<file path="config.mk">
export PLATFORM = asap7
export DESIGN_NAME = soml_metric_collector
export DESIGN_NICKNAME = d
export VERILOG_FILES = /design/src/rtl/soml_pkg.sv /design/src/rtl/soml_seq_checker.sv /design/src/rtl/soml_metric_collector.sv
export SDC_FILE = /design/constraint.sdc
export NUM_CORES = 1
export LEC_CHECK = 0
export ABC_AREA = 1
export BUFFER_PORTS_ARGS = -buffer_cell BUFx2_ASAP7_75t_R
export CAP_MARGIN = 10
export CORE_UTILIZATION = 35
export CORNER = WC
export DETAILED_ROUTE_END_ITERATION = 7
export GPL_ROUTABILITY_DRIVEN = 0
export PLACE_DENSITY_LB_ADDON = 0.08
export SLEW_MARGIN = 20
export SYNTH_ARGS = -nofsm -noshare
export SYNTH_HDL_FRONTEND = slang
export SYNTH_SLANG_ARGS = --single-unit
</file>
<file path="constraint.sdc">
# times in ps, capacitances in fF
create_clock -name clk -period 1520 [get_ports clk]
set_input_delay 304 -clock clk [delete_from_list [all_inputs] [get_ports clk]]
set_output_delay 304 -clock clk [all_outputs]
set_load 10 [all_outputs]
</file>
<file path="src/rtl/soml_pkg.sv">
`default_nettype none
// ---------------------------------------------------------------------------
// soml_pkg : shared sweep constants and state encoding for the SOML collector
// Revision : 1.0
// ---------------------------------------------------------------------------
package soml_pkg;
  localparam int N_COLS         = 2;
  localparam int N_ROWS         = 4;
  localparam int N_SI           = 16;
  localparam int SAMPLES_PER_SI = 8;
  localparam int N_SAMPLES      = N_SI * SAMPLES_PER_SI;
  localparam int CNT_W          = $clog2(N_SAMPLES);

  typedef enum logic [0:0] {
    ST_ACTIVE = 1'b0,
    ST_DONE   = 1'b1
  } state_t;
endpackage
`default_nettype wire

</file>
<file path="src/rtl/soml_seq_checker.sv">
`default_nettype none
// ---------------------------------------------------------------------------
// soml_seq_checker : flags an address tag that differs from the sweep counter
// Revision : 1.0
// ---------------------------------------------------------------------------
module soml_seq_checker
  import soml_pkg::*;
(
  input  logic [CNT_W-1:0] cnt,
  input  logic [3:0]       addr_Si,
  input  logic [1:0]       addr_rowH,
  input  logic [1:0]       addr_colS,
  output logic             mismatch
);
  // Counter layout is {si[3:0], row[1:0], col}; colS is a 2-bit tag so bit 1 must be 0.
  assign mismatch = (addr_Si   != cnt[CNT_W-1:3]) ||
                    (addr_rowH != cnt[2:1])       ||
                    (addr_colS != {1'b0, cnt[0]});
endmodule
`default_nettype wire

</file>
<file path="src/rtl/soml_metric_collector.sv">
`default_nettype none
// ---------------------------------------------------------------------------
// soml_metric_collector : sums 8 metrics per candidate over a 128-sample sweep
//                         and reports the minimum; SOML_SEQ_CHECK_EN adds seq_err.
// Revision : 1.0
// ---------------------------------------------------------------------------
module soml_metric_collector
  import soml_pkg::*;
#(
  parameter int METRIC_W = 16
) (
  input  logic                clk,
  input  logic                rst,
  input  logic                start,
  input  logic                in_valid,
  input  logic [METRIC_W-1:0] in_metric,
  input  logic [1:0]          addr_colS,
  input  logic [1:0]          addr_rowH,
  input  logic [3:0]          addr_Si,
  output logic                out_valid,
  output logic [3:0]          best_si,
  output logic [METRIC_W+2:0] best_metric,
  output logic                done,
  output logic                seq_err
);
  localparam int ACC_W = METRIC_W + 3;

  state_t             state, state_nxt;
  logic [CNT_W-1:0]   cnt;
  logic [ACC_W-1:0]   acc;
  logic [ACC_W-1:0]   sum;
  logic               accept;
  logic               last_of_si;
  logic               last_sample;

  assign accept      = (state == ST_ACTIVE) && in_valid && !start;
  assign last_of_si  = (cnt[2:0] == 3'(SAMPLES_PER_SI - 1));
  assign last_sample = (cnt == CNT_W'(N_SAMPLES - 1));
  assign sum         = acc + ACC_W'(in_metric);
  assign done        = (state == ST_DONE);

  always_ff @(posedge clk) begin
    if (rst) state <= ST_ACTIVE;
    else     state <= state_nxt;
  end

  always_comb begin
    state_nxt = state;
    if (start)                       state_nxt = ST_ACTIVE;
    else if (accept && last_sample)  state_nxt = ST_DONE;
  end

  always_ff @(posedge clk) begin
    if (rst || start) begin
      cnt         <= '0;
      acc         <= '0;
      best_metric <= '1;
      best_si     <= '0;
      out_valid   <= 1'b0;
    end else begin
      out_valid <= 1'b0;
      if (accept) begin
        cnt <= cnt + CNT_W'(1);
        if (last_of_si) begin
          acc <= '0;
          // Strict compare keeps the lowest Si on ties.
          if (sum < best_metric) begin
            best_metric <= sum;
            best_si     <= cnt[CNT_W-1:3];
          end
        end else begin
          acc <= sum;
        end
        if (last_sample) out_valid <= 1'b1;
      end
    end
  end

`ifdef SOML_SEQ_CHECK_EN
  logic mismatch;

  soml_seq_checker u_seq_checker (
    .cnt       (cnt),
    .addr_Si   (addr_Si),
    .addr_rowH (addr_rowH),
    .addr_colS (addr_colS),
    .mismatch  (mismatch)
  );

  // Sticky across start; only rst clears it.
  always_ff @(posedge clk) begin
    if (rst)                    seq_err <= 1'b0;
    else if (accept && mismatch) seq_err <= 1'b1;
  end
`else
  logic unused_tags;
  assign unused_tags = ^{addr_Si, addr_rowH, addr_colS};
  assign seq_err     = 1'b0;
`endif
endmodule
`default_nettype wire

</file>
==> impl_results.md, run 1 <==
* Status: complete, no violations
* RSZ-0062 raised after global routing: false
* Cell Count Post-Placement at 823
* Crit path DAT at 1143 ps
* Total CTS buffers at 5
* Grt ovf at 0
* Setup WS post-layout at 448 ps
* Largest cells by area after synthesis: DFFHQNx1, NAND2x1, AOI21x1, OAI21x1, NOR2x1
* Clock latency on the worst-skew pair at 92 ps
* Dpl ws at 334 ps
* Clock sink total at 51
* NumNets Final at 751
* Crit path launch type: input pin
* PortBufs at 44
* # H-tree levels at 2
* Setup Fix Bufs, Post-CTS at 0
* Sum Neg Setup Slack at 0 ps
* Tightest Pin Transition at 228 ps
* Post-synthesis sequential area ratio at 19.6%
* Synth top area share at 19.6%
* Routed Wire Length at 1.59 mm
* Antenna cells at 0
* Power share of the clock group at 31.8%
* Commonest cells in the netlist: NAND2x1, INVx1, AOI21x1
* Synth Area per Inst at 0.112 sq um
* Total number of yosys warnings at 1
* Flop pwr share at 42.4%
* Fin. Hold Viols at 0
* FP Rows at 54
* Worst Skew at 6.98 ps
* Die H at 16.7 microns
* Power consumption at 75.1 uW
* Peak fanout along the critical path at 16
* Initial Util at 35.4%
* CTS tree: done
* Vias in the first global route at 5,048
* Peak Freq at 932 MHz
* Relative slew slack at 28.7%
* Vias per inst at 6.43
* Worst min path class: reg -> reg
* Root Driver: BUFx4
* Netlist cell types at 32
* Top Ports at 54
* Largest net degree at the start of global routing at 26
* Yosys top cell by area: DFFHQNx1
* Detail Route Antenna Nets at 0
* Flops & latches, synth at 51
* Synthesized area at 75.9 sq um
* DP Wirelength at 1.30 mm
* Fin cells at 831
* Die ar. at 280 sq um
* First-pass GRT wire length at 2.53 mm
* Total track usage at 7.10%
* Max-cap viol count at 0
* Tmin final at 1072 ps
* Int Power at 49.1 uW
* Cell Pwr Density at 910 mW/mm^2
* Net Sw Frac at 33.4%
* FFs w/ async S/R, synth at 0%
* Drt pass-1 iters at 3
* Routed len/inst at 1.91 microns
* Main flop type after synthesis: DFFHQNx1
* Iter 0 DRT Violations at 91
* Gate Count Post-Synth at 680
* Post-synth net total at 709
* Period utilization at 70.6%
* Most frequent cell after synthesis: NAND2x1
* DRC Markers at 0
* Area grow syn2layout at 8.84%
* Critical path class: in -> reg
* Endpoints failing setup at 0
* Cts repair resizes at 0
* Share of cells above drive strength 1 at 21.4%
* Combinational Power Share at 25.8%
* Cts hold-fix bufs at 0
* Vias at 5,342
* Fin. max-slew vios at 0
* Max VDD drop at 0.445 mV
* Leakage at 0.971 uW
* Core area at 214 sq um
* Switching power at 25.1 uW
* Clk slew on worst S/H paths at 53 ps
* CTS max path bufs at 2
* Die width at 16.7 microns
* Critical Path RT at 1590 ps
* CP Capture Type: flop
==> layer usage <==
metal  wire length (microns)  share of wire, %  up-vias  track usage (%)
M1                         -                 -     2241                -
M4                        78               4.9       27             1.54
M7                         0                 0        -                0
M5                        27               1.7        0             1.17
M2                       713                45     2912             17.7
M3                       772                49      162             14.0
M6                         0                 0        0                0
==> layout by cell type (no fill, tap or decap) <==
| cell type | count |
|---|---|
| AND2x4 | 1 |
| FAx1 | 1 |
| AOI22x1 | 3 |
| BUFx2 | 47 |
| AND3x1 | 8 |
| BUFx6f | 1 |
| NOR3x1 | 4 |
| OAI22x1 | 2 |
| NOR2x1 | 80 |
| NOR2x2 | 4 |
| AO21x1 | 6 |
| NAND3x1 | 10 |
| AOI211x1 | 1 |
| DFFHQNx1 | 51 |
| AOI21x1 | 82 |
| INVx6 | 1 |
| AND2x2 | 33 |
| INVx2 | 4 |
| OR2x2 | 1 |
| AO32x1 | 9 |
| NAND2x1 | 136 |
| OAI21x1 | 65 |
| NAND2x2 | 15 |
| OA21x2 | 5 |
| CKINVDCx6p67 | 1 |
| AO22x1 | 10 |
| BUFx4f | 1 |
| BUFx24 | 1 |
| TIELOx1 | 1 |
| BUFx4 | 5 |
| MAJx2 | 1 |
| INVx3 | 1 |
| XOR2x2 | 19 |
| INVx1 | 99 |
| XNOR2x2 | 14 |
==> final cells by class <==
type                       instances  area (sq um)
sequential                        51          14.9
inverter                         104          4.64
tie                                1        0.0437
fill                            1114           132
timing repair buffer              49          3.69
tap                              108          3.15
multi-input combinational        510          54.8
clock inverter                     2         0.467
clock buffer                       6         0.948
==> logic make-up after synthesis <==
family	synth area share [%]
flops	19.6
other cells	0.0576
buf+inv	8.14
fa+ha+maj	0.442
simple gates	36.5
xor+xnor	6.97
compound gates	28.3
==> final timing paths <==
kind	startpoint	endpoint	slack (ps)	cells after the start
worst max-delay path	in_metric[1]	best_metric[14]$_SDFFE_PP1P_	448	20
worst min-delay path	best_si[0]$_SDFFE_PP0P_	best_si[0]$_SDFFE_PP0P_	93	3
worst max register to register	acc[0]$_SDFFE_PP0P_	best_metric[14]$_SDFFE_PP1P_	568	20
worst min register to register	best_si[0]$_SDFFE_PP0P_	best_si[0]$_SDFFE_PP0P_	93	3
==> registers in the layout (all words and copies together), names as in the netlist <==
register	cells
cnt	7
acc	19
out_valid	1
best_metric	19
best_si	4
done	1
==> through the flow <==
stage	util, %	hold WS, ps	cell area (sq um)
final	38.6	93.0	82.6
after global routing	38.6	96.4	82.6
after CTS	38.6	94.4	82.6
after detailed placement	37.9	94.4	81.2
after global placement	37.8	92.9	80.9
after floorplan	-	93.0	75.9
==> critical path: stages <==
cell and delay (ps):
BUFx2 32, INVx1 31, FAx1 69, INVx1 44, AOI21x1 39, OAI21x1 23, OAI21x1 48, NAND2x1 27
NAND2x1 41, INVx2 24, NAND2x1 34, AOI21x1 28, NOR2x1 24, NOR2x1 21, NAND2x1 28, NOR3x1 53
NOR2x2 99, BUFx2 111, NAND2x1 30, NAND2x1 25
==> power by group through the flow <==
stage | sequential, uW | clock, uW | combinational (uW)
6_report | 31.8 | 23.9 | 19.4
5_1_grt | 31.9 | 25.4 | 20.5
4_1_cts | 31.8 | 24.6 | 19.6
3_5_place_dp | 33.2 | 0 | 19.5
3_3_place_gp | 33.2 | 0 | 19.3
2_1_floorplan | 33.1 | 0 | 16.6
(Power assumes the default switching activity.)
==> run 2: changes to the inputs <==
- clock period: 1520 -> 955 ps (I/O delays scaled with it)
==> run 2 against run 1 <==
Compared with the run above:
- die area stayed put
- hold slack better by 0.17 ps
- highest routed layer unchanged
- routed wire length is 0.13% lower
- clock skew is 0.35 ps lower
- cell area is 1.2% higher
- flip-flop and latch count stayed put
- largest power group unchanged
==> impl_results.md, run 2 (synthesis results as in run 1) <==
* Max VDD drop at 0.448 mV
* Total CTS buffers at 5
* Antenna cells at 0
* Tmin final at 782 ps
* Drt pass-1 iters at 4
* Vias in the first global route at 5,235
* Worst Skew at 6.63 ps
* Setup Fix Bufs, Post-CTS at 0
* Initial Util at 35.4%
* Cell Count Post-Placement at 832
* Sum Neg Setup Slack at 0 ps
* Peak fanout along the critical path at 10
* CP Capture Type: flop
* Period utilization at 81.9%
* Largest stage delay, worst path at 63 ps
* Clock latency on the worst-skew pair at 92 ps
* CTS max path bufs at 2
* CTS tree: done
* Critical path class: in -> reg
* Die ar. at 280 sq um
* First-pass GRT wire length at 2.56 mm
* Endpoints failing setup at 0
* Vias per inst at 6.46
* Top Ports at 54
* Tightest Pin Transition at 229 ps
* Largest net degree at the start of global routing at 25
* Final core utilization at 39.0%
* Share of cells above drive strength 1 at 22.4%
* Dpl ws at 67.6 ps
* Setup WS post-layout at 173 ps
* Total track usage at 7.15%
* Root Driver: BUFx4
* DRC Markers at 0
* Peak Freq at 1280 MHz
* # H-tree levels at 2
* Iter 0 DRT Violations at 71
* Fin. Hold Viols at 0
* Worst path slowest cell: AOI21x1
* Most common cell after layout, fill and taps aside: NAND2x1
* FP Rows at 54
* Worst Path Buf+Inv at 4
* Leakage at 0.996 uW
* Fin cells at 840
* Most frequent cells in the layout: NAND2x1, INVx1, AOI21x1
* Top flop regs: acc (19), best_metric (19), cnt (7)
* Fin. max-slew vios at 0
* Routed len/inst at 1.89 microns
* Detail Route Antenna Nets at 0
* Cts hold-fix bufs at 0
* Clk slew on worst S/H paths at 51 ps
* CP top delay family: compound AO/OA/AOI/OAI gates
* Vias at 5,425
* Die width at 16.7 microns
* CP dominant cell by count: AOI21x1
* PortBufs at 44
* Routed Wire Length at 1.59 mm
* Max-cap viol count at 0
* Relative slew slack at 28.6%
* Cts repair resizes at 0
* Layout filler cell count at 1,127
* Status: complete, no violations
* NumNets Final at 760
* Power consumption at 118 uW
* Critical-path cell list: BUFx2, INVx1, FAx1, BUFx2, OAI21x1, NOR2x1, OAI21x1, OAI21x1, AOI21x1, NAND2x1, AOI21x1, NOR2x1, NAND2x1, NOR2x1, AOI21x1, NAND2x2, BUFx6f, AOI21x1, NAND2x1
* Area grow syn2layout at 10.2%
* Core area at 214 sq um
* Clock sink total at 51
* Grt ovf at 0
* Worst min path class: reg -> reg
* RSZ-0062 raised after global routing: false
* DP Wirelength at 1.32 mm
* Critical Path RT at 1025 ps
* Crit path DAT at 852 ps
* Crit path launch type: input pin
* Cell Pwr Density at 1420 mW/mm^2
* Die H at 16.7 microns
## run 2: metal layers
metal | wire length (microns) | vias up | global-route usage [%] | part of all wire [%]
M6 | 0 | 0 | 0 | 0
M1 | - | 2259 | - | -
M3 | 776 | 182 | 14.4 | 49
M7 | 0 | - | 0 | 0
M4 | 86 | 36 | 1.62 | 5.4
M2 | 694 | 2948 | 17.1 | 44
M5 | 32 | 0 | 1.43 | 2.0
## run 2: worst paths after layout
path	start	endpoint	slack, ps	cells after the start
setup / recovery	in_metric[1]	best_metric[17]$_SDFFE_PP1P_	173	19
hold / removal	best_si[2]$_SDFFE_PP0P_	best_si[2]$_SDFFE_PP0P_	93	3
setup reg to reg	acc[0]$_SDFFE_PP0P_	best_metric[18]$_SDFFE_PP1P_	181	19
hold reg to reg	best_si[2]$_SDFFE_PP0P_	best_si[2]$_SDFFE_PP0P_	93	3
## run 2: metrics by stage
step                hold WS [ps]  area, sq um
floorplan                   93.0         75.9
global placement            93.0         81.8
detailed placement          93.9         82.0
CTS                         94.0         83.6
global route                98.6         83.6
finish                      93.1         83.6
## run 2: cell type report
type / instances / area, sq um / share of cell area (%)
Multi-Input combinational cell: 510 / 54.8 / 65.5
Tap cell: 108 / 3.15 / 3.77
Clock buffer: 6 / 0.948 / 1.13
Clock inverter: 2 / 0.642 / 0.767
Inverter: 104 / 4.64 / 5.54
Sequential cell: 51 / 14.9 / 17.8
Tie cell: 1 / 0.0437 / 0.0523
Timing Repair Buffer: 58 / 4.52 / 5.41
## run 2: worst min-delay path: stages (launching register included)
cell and delay [ps]:
DFFHQNx1 79, INVx1 17, OAI21x1 13, AOI21x1 13
## run 2: where the power goes
group / internal [uW] / switching [uW] / total (uW) / leakage, uW
registers: 49.9 / 0.530 / 50.6 / 0.145
logic: 11.0 / 18.7 / 30.5 / 0.829
clock network: 17.1 / 20.2 / 37.3 / 0.0219
